### src/rtl/crc_multi_step_stream.sv
// ============================================================================
// Module      : crc_multi_step_stream
// Description : Streaming multi-step CRC engine with valid/ready flow control.
//               Full words fold in one cycle; a partial last word folds one
//               byte per cycle. Optional result checker: CRC_STREAM_CHECK_EN.
// Revision    : 1.0 - initial release
// ============================================================================
`default_nettype none

module crc_multi_step_stream #(
    parameter int              DIN_WIDTH   = 32,
    parameter int              WIDTH       = 32,
    parameter logic [WIDTH-1:0] POLY       = 32'h04C1_1DB7,
    parameter logic [WIDTH-1:0] XOR_IN     = 32'hFFFF_FFFF,
    parameter bit              REFLECT_IN  = 1'b1,
    parameter bit              REFLECT_OUT = 1'b1,
    parameter logic [WIDTH-1:0] XOR_OUT    = 32'hFFFF_FFFF
`ifdef CRC_STREAM_CHECK_EN
    ,
    parameter logic [WIDTH-1:0] CHECK_VALUE = 32'h2144_DF1C
`endif
) (
    input  logic                              clk,
    input  logic                              rst,
    input  logic [DIN_WIDTH-1:0]              din,
    input  logic                              din_valid,
    output logic                              din_ready,
    input  logic                              din_first,
    input  logic                              din_last,
    input  logic [$clog2(DIN_WIDTH/8):0]      din_nbytes,
    output logic [WIDTH-1:0]                  crc_out,
`ifdef CRC_STREAM_CHECK_EN
    output logic                              crc_ok,
`endif
    output logic                              crc_out_valid
);

    localparam int NB  = DIN_WIDTH / 8;
    localparam int NBW = $clog2(NB) + 1;

    localparam logic [NBW-1:0] c_nb  = NB[NBW-1:0];
    localparam logic [NBW-1:0] c_one = {{(NBW-1){1'b0}}, 1'b1};

    localparam logic [1:0] c_st_accept = 2'd0;
    localparam logic [1:0] c_st_tail   = 2'd1;
    localparam logic [1:0] c_st_out    = 2'd2;

    logic [1:0]           r_state;
    logic [WIDTH-1:0]     r_crc;
    logic [DIN_WIDTH-1:0] r_word;
    logic [NBW-1:0]       r_cnt;
    logic [WIDTH-1:0]     r_crc_out;
    logic                 r_out_valid;
`ifdef CRC_STREAM_CHECK_EN
    logic                 r_crc_ok;
`endif

    logic [WIDTH-1:0]     w_seed;
    logic [WIDTH-1:0]     w_word_crc;
    logic [WIDTH-1:0]     w_tail_crc;
    logic                 w_accept;
    logic                 w_partial;

    // MSB-first shift over one byte; reflected input is realised by
    // reversing the byte before it enters the register.
    function automatic logic [WIDTH-1:0] f_fold_byte(input logic [WIDTH-1:0] c_in,
                                                     input logic [7:0] d);
        logic [WIDTH-1:0] c;
        logic [7:0]       b;
        logic             fb;
        c = c_in;
        for (int i = 0; i < 8; i++) begin
            b[i] = REFLECT_IN ? d[7-i] : d[i];
        end
        for (int i = 7; i >= 0; i--) begin
            fb = c[WIDTH-1] ^ b[i];
            c  = {c[WIDTH-2:0], 1'b0};
            if (fb) begin
                c = c ^ POLY;
            end
        end
        return c;
    endfunction

    function automatic logic [WIDTH-1:0] f_fold_word(input logic [WIDTH-1:0] c_in,
                                                     input logic [DIN_WIDTH-1:0] w);
        logic [WIDTH-1:0] c;
        c = c_in;
        for (int i = 0; i < NB; i++) begin
            c = f_fold_byte(c, w[DIN_WIDTH-1-8*i -: 8]);
        end
        return c;
    endfunction

    function automatic logic [WIDTH-1:0] f_finish(input logic [WIDTH-1:0] c);
        logic [WIDTH-1:0] r;
        for (int i = 0; i < WIDTH; i++) begin
            r[i] = REFLECT_OUT ? c[WIDTH-1-i] : c[i];
        end
        return r ^ XOR_OUT;
    endfunction

    always_comb begin
        w_accept   = din_valid && din_ready;
        w_seed     = din_first ? XOR_IN : r_crc;
        w_word_crc = f_fold_word(w_seed, din);
        w_tail_crc = f_fold_byte(r_crc, r_word[DIN_WIDTH-1 -: 8]);
        w_partial  = (din_nbytes != '0) && (din_nbytes < c_nb);
    end

    always_ff @(posedge clk or posedge rst) begin
        if (rst) begin
            r_state     <= c_st_accept;
            r_crc       <= XOR_IN;
            r_word      <= '0;
            r_cnt       <= '0;
            r_crc_out   <= '0;
            r_out_valid <= 1'b0;
`ifdef CRC_STREAM_CHECK_EN
            r_crc_ok    <= 1'b0;
`endif
        end else begin
            r_out_valid <= 1'b0;
`ifdef CRC_STREAM_CHECK_EN
            r_crc_ok    <= 1'b0;
`endif
            case (r_state)
                c_st_accept: begin
                    if (w_accept) begin
                        if (!din_last) begin
                            r_crc <= w_word_crc;
                        end else if (w_partial) begin
                            // Park the seed; the tail bytes are folded serially.
                            r_crc   <= w_seed;
                            r_word  <= din;
                            r_cnt   <= din_nbytes;
                            r_state <= c_st_tail;
                        end else begin
                            r_crc       <= w_word_crc;
                            r_crc_out   <= f_finish(w_word_crc);
                            r_out_valid <= 1'b1;
`ifdef CRC_STREAM_CHECK_EN
                            r_crc_ok    <= (f_finish(w_word_crc) == CHECK_VALUE);
`endif
                            r_state     <= c_st_out;
                        end
                    end
                end
                c_st_tail: begin
                    r_crc  <= w_tail_crc;
                    r_word <= r_word << 8;
                    r_cnt  <= r_cnt - c_one;
                    if (r_cnt == c_one) begin
                        r_crc_out   <= f_finish(w_tail_crc);
                        r_out_valid <= 1'b1;
`ifdef CRC_STREAM_CHECK_EN
                        r_crc_ok    <= (f_finish(w_tail_crc) == CHECK_VALUE);
`endif
                        r_state     <= c_st_out;
                    end
                end
                c_st_out: begin
                    r_crc   <= XOR_IN;
                    r_state <= c_st_accept;
                end
                default: begin
                    r_crc   <= XOR_IN;
                    r_state <= c_st_accept;
                end
            endcase
        end
    end

    assign din_ready     = (r_state == c_st_accept) && !rst;
    assign crc_out       = r_crc_out;
    assign crc_out_valid = r_out_valid;
`ifdef CRC_STREAM_CHECK_EN
    assign crc_ok        = r_crc_ok;
`endif

endmodule

`default_nettype wire

### config.mk
export PLATFORM = ihp-sg13g2
export DESIGN_NAME = crc_multi_step_stream
export DESIGN_NICKNAME = d
export VERILOG_FILES = /design/src/rtl/crc_multi_step_stream.sv
export SDC_FILE = /design/constraint.sdc
export NUM_CORES = 1
export LEC_CHECK = 0
export ABC_AREA = 1
export BUFFER_PORTS_ARGS = -buffer_cell sg13g2_buf_2
export CAP_MARGIN = 20
export CORE_AREA = 30 30 207 210
export DETAILED_ROUTE_END_ITERATION = 10
export DIE_AREA = 0 0 237 240
export HOLD_SLACK_MARGIN = 0.12
export PLACE_DENSITY = 0.78
export RECOVER_POWER = 50
export SYNTH_ARGS = -nofsm -noshare
export SYNTH_HDL_FRONTEND = slang
export SYNTH_SLANG_ARGS = --single-unit
export TNS_END_PERCENT = 30
### constraint.sdc
create_clock -name clk -period 6.95 [get_ports clk]
set_input_delay 1.0425 -clock clk [delete_from_list [all_inputs] [get_ports clk]]
set_output_delay 1.0425 -clock clk [all_outputs]
set_load 0.03 [all_outputs]
### After elaboration in Yosys (flattened, before gate mapping)

Index checks and enable logic that the tools add are counted.

* flip-flop bits (word level): 102
* word-level logic and storage cells: 175

* $add $sub $neg: 1
* $lt $le $gt $ge: 1
* equal/unequal tests: 7
* muxes and demuxes: 68
* bitwise logic cells: 82
* reduce and logical (&&, ||, !) cells: 10

Operators with widths (count)
* 2-to-1 mux 27 bit: 40
* NOT 14 bit: 40
* 2-to-1 mux 32 bit: 11
* case mux 32 bit (2 select lines): 3
* NOT 32 bit: 2
* XOR 1 bit: 40
* inequality test 2 bit (second input constant): 5
* 2-to-1 mux 3 bit: 3
* 2-to-1 mux 2 bit: 4
* case mux 3 bit (2 select lines): 1
* AND reduction 5 bit: 1
* 2-to-1 mux 1 bit: 4
* case mux 2 bit (2 select lines): 1
* AND reduction 4 bit: 1
* == test 3 x 1 -> 1 bit (second input constant): 1
* logical AND 1 bit: 3
* less-than comparator 3 bit (second input constant): 1
* AND reduction 3 bit: 1
* nonzero test 3 bit: 1
* subtractor 3 x 1 -> 3 bit (second input constant): 1
* == test 2 x 1 -> 1 bit (second input constant): 1
* logical NOT 2 bit: 1
* case mux 1 bit (2 select lines): 1
* nonzero test 2 bit: 1
* logical NOT 1 bit: 1

### Logic depth before layout (Yosys ltp)

Gate-level depths: netlist (run 1).

* depth in word-level cells: 70
* mapped depth: 33

### Least setup slack after synthesis (run 1)

Ideal clock, no wire load.

* path type: input to register
* start point: in rst
* end point: reg r_crc_out[18] (netlist: crc_out[18])
* library setup time: 130 ps
* data arrival time: 3821 ps
* data required time: 6820 ps
* setup slack: 2999 ps
* cell stages on the path: 13
* cell sequence: inv_1 -> a21oi_1 -> buf_1 -> inv_1 -> and2_1 -> o21ai_1 -> nor2_1 -> buf_1 -> inv_1 -> buf_1 -> a21oi_1 -> o21ai_1 -> o21ai_1

* word-level cells in the longest chain between the ends: 5

Ends and longest elaborated chain
* start: declaration: RTL line 24 `input logic rst,`
* logical NOT 1 bit: RTL line 174 `assign din_ready = (r_state == c_st_accept) && !rst;`
* logical AND 1 bit: RTL line 174
* logical AND 1 bit: RTL line 104 `w_accept = din_valid && din_ready;`
* inequality test 2 bit (no source line)
* AND reduction 5 bit (no source line)
* end signal: assignment: RTL line 140 `r_crc_out <= f_finish(w_word_crc);`
* end signal: assignment: RTL line 154 `r_crc_out <= f_finish(w_tail_crc);`
* end: declaration: RTL line 52 `logic [WIDTH-1:0] r_crc_out;`

Every way passes these cells.
A chain may end at the register's enable or synchronous reset.

### Worst setup path after layout (run 1)

* start point: in din_first
* end point: reg r_crc_out[16] (netlist: crc_out[16])

* word-level cells in the longest chain between the ends: 47
* elaborated cells on any way between the ends: 94
* classes of those cells: mux (37); bitwise (57)

Ends and longest elaborated chain
* start: declaration: RTL line 28 `input logic din_first,`
* 2-to-1 mux 32 bit (*): RTL line 105 `w_seed = din_first ? XOR_IN : r_crc;`
* XOR 1 bit or NOT 14 bit (tied branches)
* 2-to-1 mux 27 bit (6 in series): RTL line 78 `if (fb) begin`
* NOT 14 bit (no source line)
* 2-to-1 mux 27 bit: RTL line 78
* NOT 14 bit (no source line)
* 2-to-1 mux 27 bit (3 in series): RTL line 78
* NOT 14 bit (no source line)
* (+21 left out)
* 2-to-1 mux 27 bit: RTL line 78
* NOT 14 bit (no source line)
* 2-to-1 mux 27 bit (*) (4 in series): RTL line 78
* NOT 32 bit (no source line) (*)
* 2-to-1 mux 32 bit (*): RTL line 132 `end else if (w_partial) begin`
* 2-to-1 mux 32 bit (*): RTL line 130 `if (!din_last) begin`
* 2-to-1 mux 32 bit (*): RTL line 129 `if (w_accept) begin`
* case mux 32 bit (2 select lines) (*): RTL line 127 `case (r_state)`

Mark *: on every way between the ends. The rest lies on a longest branch, timed or not. The select of a mux whose other input is x is not followed.

==> results of run 1 <==
## cell families after synthesis
group / count (synthesis)
buffers and inverters: 189
AND/OR/NAND/NOR: 534
AO/OA/AOI/OAI: 230
XOR/XNOR: 304
flip-flops: 102
## through the flow
stage               hold slack [ns]  setup slack (ns)   util  area (sq um)
detailed placement            0.284              2.08  0.564         17700
global route                  0.307              1.98  0.588         18400
CTS                           0.296              2.41  0.590         18500
global placement              0.282              2.21  0.564         17700
floorplan                     0.271              3.00      -         16900
finish                        0.292              2.29  0.588         18400
## flip-flops by register name, indices dropped and copies added (netlist names)
signal,count
r_crc,32
r_word,32
crc_out_valid,1
r_state,2
r_cnt,3
crc_out,32
## area by class of cell
type / count / area [sq um]
Timing Repair Buffer: 157 / 1210
Fill cell: 1789 / 12900
Clock inverter: 10 / 54.4
Sequential cell: 102 / 5000
Inverter: 129 / 717
Multi-Input combinational cell: 1068 / 10700
Clock buffer: 17 / 749
## how the worst max path moves through the flow
stage	startpoint	to	slack [ns]	cells past startpoint
after CTS	din_first	crc_out[15]	2.41	18
after detailed placement	din_first	crc_out[15]	2.08	18
after global placement	din_first	crc_out[16]	2.21	23
after global routing	din_first	r_crc[25]	1.98	23
after floorplan	rst	crc_out[18]	3.00	13
final	din_first	crc_out[16]	2.29	18
## placed cells by master (no fill, tap or decap), drive strengths merged
cell and count:
nand2b 26, xnor2 252, and2 7, nand3 107, a21oi 79, a22oi 2
xor2 52, nor2b 5, nand2 313, nand3b 2, buf 174, inv 139
o21ai 146, nor3 1, dfrbpq 102, nor2 73, a21o 3
## critical path, stage by stage
cell,delay (ns)
buf_2,0.12
inv_8,0.04
buf_1,0.17
nand2_1,0.13
xnor2_1,0.30
xnor2_1,0.44
xnor2_1,0.31
nand2_1,0.14
nand3_1,0.09
nand2_1,0.21
xnor2_1,0.29
xnor2_1,0.42
xnor2_1,0.42
xnor2_1,0.24
xor2_1,0.25
nand2_1,0.10
nand3_1,0.07
o21ai_1,0.06
## layer usage
layer | global-route usage | part of all wire | wire length [microns] | vias to the layer above
Metal5 | 0 | 0.0031 | 129 | -
Metal1 | - | - | - | 4600
Metal4 | 0.00403 | 0.074 | 3070 | 14
Metal3 | 0.163 | 0.46 | 19200 | 424
Metal2 | 0.226 | 0.46 | 19400 | 4464
==> results.yml, run 1 <==
run_status:
  status: "finished with violations"
  violations: "fanout limit"
synth:
  yosys.area.top_type: "dfrbpq_1"
  syn_area_sq_um: 16900
  synthTopCellsByCount: "299 x nand2_1, 252 x xnor2_1, 146 x o21ai_1, 127 x inv_1, 107 x nand3_1"
  synth_nets: 1399
  syn_area_per_cell_sq_um: 12.4
  synth_compound_area_frac: 0.124
  synthTopCellsByArea: "dfrbpq_1 30%, xnor2_1 22%, nand2_1 13%"
  synthXorXnorAreaFrac: 0.261
  yosys.cell_count.top_type: "nand2_1"
  ys.flop_type: "dfrbpq_1"
  netlist_instances: 1359
  synth_top_area_share: 0.296
  yosys_register_bits: 102
  synth_comb_area_leader: "XOR/XNOR gates"
  yosysWarningCount: 1
  synthMuxAreaShare: 0
  synth_seq_area_share: 0.296
  yosys.area_share.simple: 0.249
  yosysUniqueCellTypes: 22
worst_setup_path:
  rrSetupSlack_ns: 3.18
  path_class: "input port to register"
  reg2reg_from: "r_crc[26]"
  r2r-end: "crc_out[16]"
  cp.required_ns: 7.13
  arrival_ns: 4.84
  start_kind: "input port"
  cp-end-kind: "register"
  reg2reg_depth: 20
  crit_path_max_fanout: 8
floorplanning:
  core_area_sq_um: 31400
  die_y_microns: 240
  start_util: 0.538
  io-pin-count: 74
  die_area_sq_um: 56900
  tap_cells: 0
  rows: 47
  dieWidth_microns: 237
finish:
  drive_gt1_frac: 0.0486
  fin_cells: 1483
  syn_to_final_growth_pct: 9.22
  n_antenna_cell: 0
  nets: 1515
placement:
  port_buffers: 73
  hpwl_microns: 35300
  place_congestion: 0.542
  dpl.cell_count: 1456
min_path:
  hold-path-endpoint: "crc_out[26]"
  hp-class: "register to register"
  holdPathStages: 2
  hp-start: "crc_out[26]"
timing:
  max-slew-margin-rel: 0.795
  worst_clock_skew_ns: 0.0155
  hold_viol: 0
  setup_tns_ns: 0
  slew_viol_final: 0
  setup_viol_count_final: 0
  finalCritPeriodShare: 0.670
  min_period_ns: 4.66
  tightest_slew_ns: 0.513
  drv_fanout: 1
  timing.fmax_mhz: 215
  rsz0062_at_grt: "no"
routing:
  ant_nets: 0
  first_iter_violations: 704
  detail_route.wl_per_cell_microns: 28.2
  firstDrtPassIters: 7
  drc: 0
  vias_per_cell: 6.41
  vias: 9502
  wirelength_microns: 41800
clocking:
  cts_resized: 0
  numCtsBuffers: 17
  hold_buffers: 0
  cts.sinks: 102
  cts-root-buf: "buf_8"
  path_clk_slew_ns: 0.03
  worstSkewPairLatency_ns: 0.31
  cts_tree: "built"
  clockBufferDepth: 2
  cts_setup_buffers: 0
  htreeDepth: 4
global_route:
  grt_pass1_vias: 9105
  grt_max_degree: 17
  grt_antenna_before_repair: 0
  grt_pass1_wl_microns: 62700
  grt.overflow.total: 0
  track_usage: 0.0967
job:
  max_cap_viol_count: 0
Power of run 1 is not shown: default switching activity piles up to over one toggle a cycle in this logic, so the estimate is an artifact.
==> run 2, diff against run 1 <==
--- a/config.mk
+++ b/config.mk
@@ -12,7 +12,7 @@
 export DETAILED_ROUTE_END_ITERATION = 10
 export DIE_AREA = 0 0 237 240
 export HOLD_SLACK_MARGIN = 0.12
-export PLACE_DENSITY = 0.78
+export PLACE_DENSITY = 0.81
 export RECOVER_POWER = 50
 export SYNTH_ARGS = -nofsm -noshare
 export SYNTH_HDL_FRONTEND = slang
==> constraint.sdc (replaced) <==
create_clock -name clk -period 3.92 [get_ports clk]
set_input_delay 0.588 -clock clk [delete_from_list [all_inputs] [get_ports clk]]
set_output_delay 0.588 -clock clk [all_outputs]
set_load 0.03 [all_outputs]
==> run 2 against run 1 <==
Against the previous run: the run still ends with fanout limit unresolved; count of clock-buffer cells in the layout did not move; first-iteration DRC count fell by 1.6%; global-route usage rose by 0.068 points.
==> results.yml, run 2 (same netlist as run 1, synthesis figures left out) <==
min_path:
  hp-class: "register to register"
finish:
  layout_common_cells: "299 x nand2_1, 252 x xnor2_1, 146 x o21ai_1"
  nets: 1540
  fin_util: 0.594
  n_antenna_cell: 0
  syn_to_final_growth_pct: 10.3
  drive_gt1_frac: 0.0491
  fin_cells: 1508
  final_common_cell: "nand2_1"
global_route:
  track_usage: 0.0974
  grt_pass1_vias: 9187
  grt_pass1_wl_microns: 63200
  grt.overflow.total: 0
  grt_antenna_before_repair: 0
  grt_max_degree: 17
clocking:
  clockBufferDepth: 2
  path_clk_slew_ns: 0.03
  htreeDepth: 4
  cts_resized: 0
  cts.sinks: 102
  hold_buffers: 0
  cts-root-buf: "buf_8"
  worstSkewPairLatency_ns: 0.31
  numCtsBuffers: 17
  cts_tree: "built"
timing:
  slew_viol_final: 0
  setup_viol_count_final: 0
  max-slew-margin-rel: 0.782
  hold_viol: 0
  tightest_slew_ns: 0.546
  min_period_ns: 3.72
  rsz0062_at_grt: "no"
  drv_fanout: 1
  finalCritPeriodShare: 0.950
  worst_clock_skew_ns: 0.0203
  timing.fmax_mhz: 269
worst_setup_path:
  start_kind: "input port"
  path_class: "input port to register"
  cp-end-kind: "register"
  crit_path_max_fanout: 8
  arrival_ns: 3.90
  cp.required_ns: 4.10
floorplanning:
  start_util: 0.538
  io-pin-count: 74
  rows: 47
  dieWidth_microns: 237
  die_y_microns: 240
  die_area_sq_um: 56900
  tap_cells: 0
  core_area_sq_um: 31400
routing:
  wirelength_microns: 42200
  firstDrtPassIters: 5
  drt-metal2-wl_microns: 19200
  detail_route.wl_per_cell_microns: 28.0
  drc: 0
  vias: 9570
  first_iter_violations: 693
  vias_per_cell: 6.35
  metal3_length_microns: 19300
  ant_nets: 0
  wl_metal4_microns: 3440
run_status:
  violations: "fanout limit"
  status: "finished with violations"
placement:
  hpwl_microns: 35500
  port_buffers: 73
  dpl.cell_count: 1478
  place_congestion: 0.564
job:
  max_cap_viol_count: 0
-- run 2: path summary, 6_finish.rpt --
path | slack, ns | end | cells past startpoint | startpoint
min | 0.29 | crc_out[14] | 2 | crc_out[14]
max reg2reg | 0.52 | r_crc[12] | 30 | r_crc[28]
min in group asynchronous | 0.85 | crc_out[27] | 3 | rst
max | 0.20 | r_crc[26] | 26 | din_first
max in group asynchronous | 2.03 | r_cnt[0] | 7 | rst
min reg2reg | 0.29 | crc_out[14] | 2 | crc_out[14]
-- run 2: metrics by stage --
step | hold slack [ns] | instance area [sq um] | setup slack, ns | setup TNS (ns)
after floorplan | 0.271 | 16900 | 0.423 | 0
after global placement | 0.281 | 17900 | 0.0198 | 0
after detailed placement | 0.284 | 17900 | -0.00641 | -0.00799
after CTS | 0.294 | 18700 | 0.288 | 0
after global routing | 0.308 | 18600 | 0.0000608 | 0
final | 0.291 | 18600 | 0.197 | 0
-- run 2: repair_timing --
| action | 4_1_cts | 5_1_grt |
|---|---|---|
| setup buffers | 0 | 3 |
| endpoints found under the hold margin | 0 | 0 |
| setup endpoints to repair | 0 | 3 |
-- run 2: worst max-delay path, cell delays in order --
cell      delay [ns]
buf_2           0.09
inv_8           0.04
buf_1           0.13
nand2_2         0.10
xnor2_1         0.13
buf_1           0.13
nand2_1         0.07
nand2_1         0.23
xnor2_1         0.23
nand2_1         0.11
nand2_1         0.15
xnor2_1         0.16
nand2_1         0.10
nand3_1         0.06
nand2_1         0.20
nand2_1         0.07
nand2_1         0.19
nand2_1         0.08
nand2_2         0.10
nand2b_1        0.06
nand2_1         0.16
xnor2_1         0.16
xnor2_1         0.27
nor2_1          0.09
nor2_1          0.09
o21ai_1         0.09
-- run 2: layer usage --
metal / up-vias / track usage / part of all wire
Metal1: 4647 / - / -
Metal3: 511 / 0.162 / 0.46
Metal2: 4384 / 0.230 / 0.46
Metal4: 28 / 0.00434 / 0.082
Metal5: - / 0.000247 / 0.0046
-- run 2: final cells by class --
class / instances / area (sq um)
repair buffers: 182 / 1400
multi-input cells: 1068 / 10700
clock inverters: 10 / 54.4
fillers: 1756 / 12800
flip-flops and latches: 102 / 5000
inverters: 129 / 717
clock buffers: 17 / 749
Power of run 2 is left out for the same reason.
==> run 3, diff against run 2 <==
--- a/config.mk
+++ b/config.mk
@@ -12,7 +12,7 @@
 export DETAILED_ROUTE_END_ITERATION = 10
 export DIE_AREA = 0 0 237 240
 export HOLD_SLACK_MARGIN = 0.12
-export PLACE_DENSITY = 0.81
+export PLACE_DENSITY = 0.78
 export RECOVER_POWER = 50
 export SYNTH_ARGS = -nofsm -noshare
 export SYNTH_HDL_FRONTEND = slang
==> constraint.sdc (replaced) <==
create_clock -name clk -period 4.4 [get_ports clk]
set_input_delay 0.66 -clock clk [delete_from_list [all_inputs] [get_ports clk]]
set_output_delay 0.66 -clock clk [all_outputs]
set_load 0.03 [all_outputs]
==> run 3 against run 2 <==
Against the previous run: the run still ends with fanout limit unresolved; critical path type unchanged; critical path depth fell by 3; first-iteration DRC count shrank 10%; flip-flop and latch count unchanged; hold slack worse by 0.0052 ns; count of clock-buffer cells in the layout is the same; clock skew shrank 0.0086 ns; global-route usage rose by 0.051 points; largest cell class unchanged.
==> results.yml, run 3 (same netlist as run 1, synthesis figures left out) <==
run_status:
  status: "finished with violations"
  violations: "fanout limit"
worst_setup_path:
  critical_path.max_stage_delay_ns: 0.37
  arrival_ns: 4.15
  crit_path_max_fanout: 8
  reg2reg_from: "r_crc[23]"
  reg2reg_depth: 20
  cp_slowest_cell: "xnor2_1"
  cp.required_ns: 4.58
  crit_chain: "buf_2 -> inv_8 -> buf_1 -> nand2_1 -> xor2_1 -> xnor2_1 -> xnor2_1 -> xnor2_1 -> nand3_1 -> nand2_1 -> xnor2_1 -> nand2_1 -> nand2_2 -> nand2_1 -> nand2_1 -> nand2_1 -> nand2_1 -> nand2_1 -> nand2_2 -> xnor2_1 -> and2_1 -> o21ai_1 -> nand2_1"
  path_class: "input port to register"
  crit_start: "din_first"
  crit_top_cell: "nand2_1"
  cp-end-kind: "register"
  start_kind: "input port"
clocking:
  hold_buffers: 0
  cts.sinks: 102
  cts-root-buf: "buf_8"
  cts_tree: "built"
  numCtsBuffers: 17
  cts_setup_buffers: 0
  worstSkewPairLatency_ns: 0.31
  clockBufferDepth: 2
  path_clk_slew_ns: 0.03
  htreeDepth: 4
  cts_resized: 0
global_route:
  track_usage: 0.0979
  grt_antenna_before_repair: 0
  grt_pass1_wl_microns: 63500
  grt_max_degree: 17
  grt.overflow.total: 0
  grt_pass1_vias: 9158
min_path:
  hp-start: "crc_out[14]"
  hp-class: "register to register"
  holdPathStages: 2
routing:
  detail_route.wl_per_cell_microns: 28.4
  wirelength_microns: 42400
  vias_per_cell: 6.28
  firstDrtPassIters: 5
  vias: 9400
  drt-metal2-wl_microns: 19500
  drc: 0
  metal3_length_microns: 19500
  first_iter_violations: 623
  wl_metal4_microns: 3420
  ant_nets: 0
timing:
  drv_fanout: 1
  setup_viol_count_final: 0
  min_period_ns: 3.97
  rsz0062_at_grt: "no"
  tightest_slew_ns: 0.574
  worst_clock_skew_ns: 0.0117
  finalCritPeriodShare: 0.902
  max-slew-margin-rel: 0.771
  setup_tns_ns: 0
  slew_viol_final: 0
  timing.fmax_mhz: 252
  hold_viol: 0
finish:
  layout_common_cells: "299 x nand2_1, 252 x xnor2_1, 146 x o21ai_1"
  n_antenna_cell: 0
  drive_gt1_frac: 0.0481
  syn_to_final_growth_pct: 9.78
  nets: 1528
  final_common_cell: "nand2_1"
placement:
  place_congestion: 0.550
  port_buffers: 73
  hpwl_microns: 35700
floorplanning:
  die_area_sq_um: 56900
  tap_cells: 0
  io-pin-count: 74
  die_y_microns: 240
  dieWidth_microns: 237
  start_util: 0.538
  core_area_sq_um: 31400
  rows: 47
job:
  max_cap_viol_count: 0
==> run 3: cell count changes in the layout (fill, tap and decap cells not counted), sizes merged <==
cell	delta
buf	-12
==> run 3: critical path, delay by kind of cell <==
kind	cells	cell delay (ns)
simple gates	13	1.68
buf+inv	3	0.33
compound gates	1	0.12
xor+xnor	6	1.36
==> run 3: final timing paths <==
path / end / slack [ns]
worst max-delay path: r_crc[24] / 0.43
worst min-delay path: crc_out[14] / 0.29
worst max register to register: r_crc[24] / 0.89
worst min register to register: crc_out[14] / 0.29
max in group asynchronous: r_word[23] / 2.78
min in group asynchronous: r_crc[11] / 0.81
==> run 3: per-layer routing <==
metal	global-route usage	part of all wire	up-vias
Metal1	-	-	4624
Metal2	0.229	0.46	4282
Metal3	0.162	0.46	487
Metal4	0.00678	0.081	7
Metal5	0	0.0025	-
==> run 3: final cells by class <==
class | instances | area [sq um]
multi-input combinational | 1068 | 10700
clock buffer | 17 | 749
fill | 1800 | 12800
timing repair buffer | 170 | 1300
inverter | 129 | 717
clock inverter | 10 | 54.4
sequential | 102 | 5000
==> run 3: stage by stage <==
stage	std cells	hold WS, ns	worst slack, ns	cell area (sq um)	util
floorplan	1359	0.271	0.831	16900	-
global placement	1469	0.279	0.286	17800	0.567
detailed placement	1469	0.281	0.189	17800	0.567
CTS	1496	0.291	0.499	18600	0.593
global route	1496	0.296	0.123	18500	0.591
finish	1496	0.286	0.430	18500	0.591
Power of run 3 is left out for the same reason.
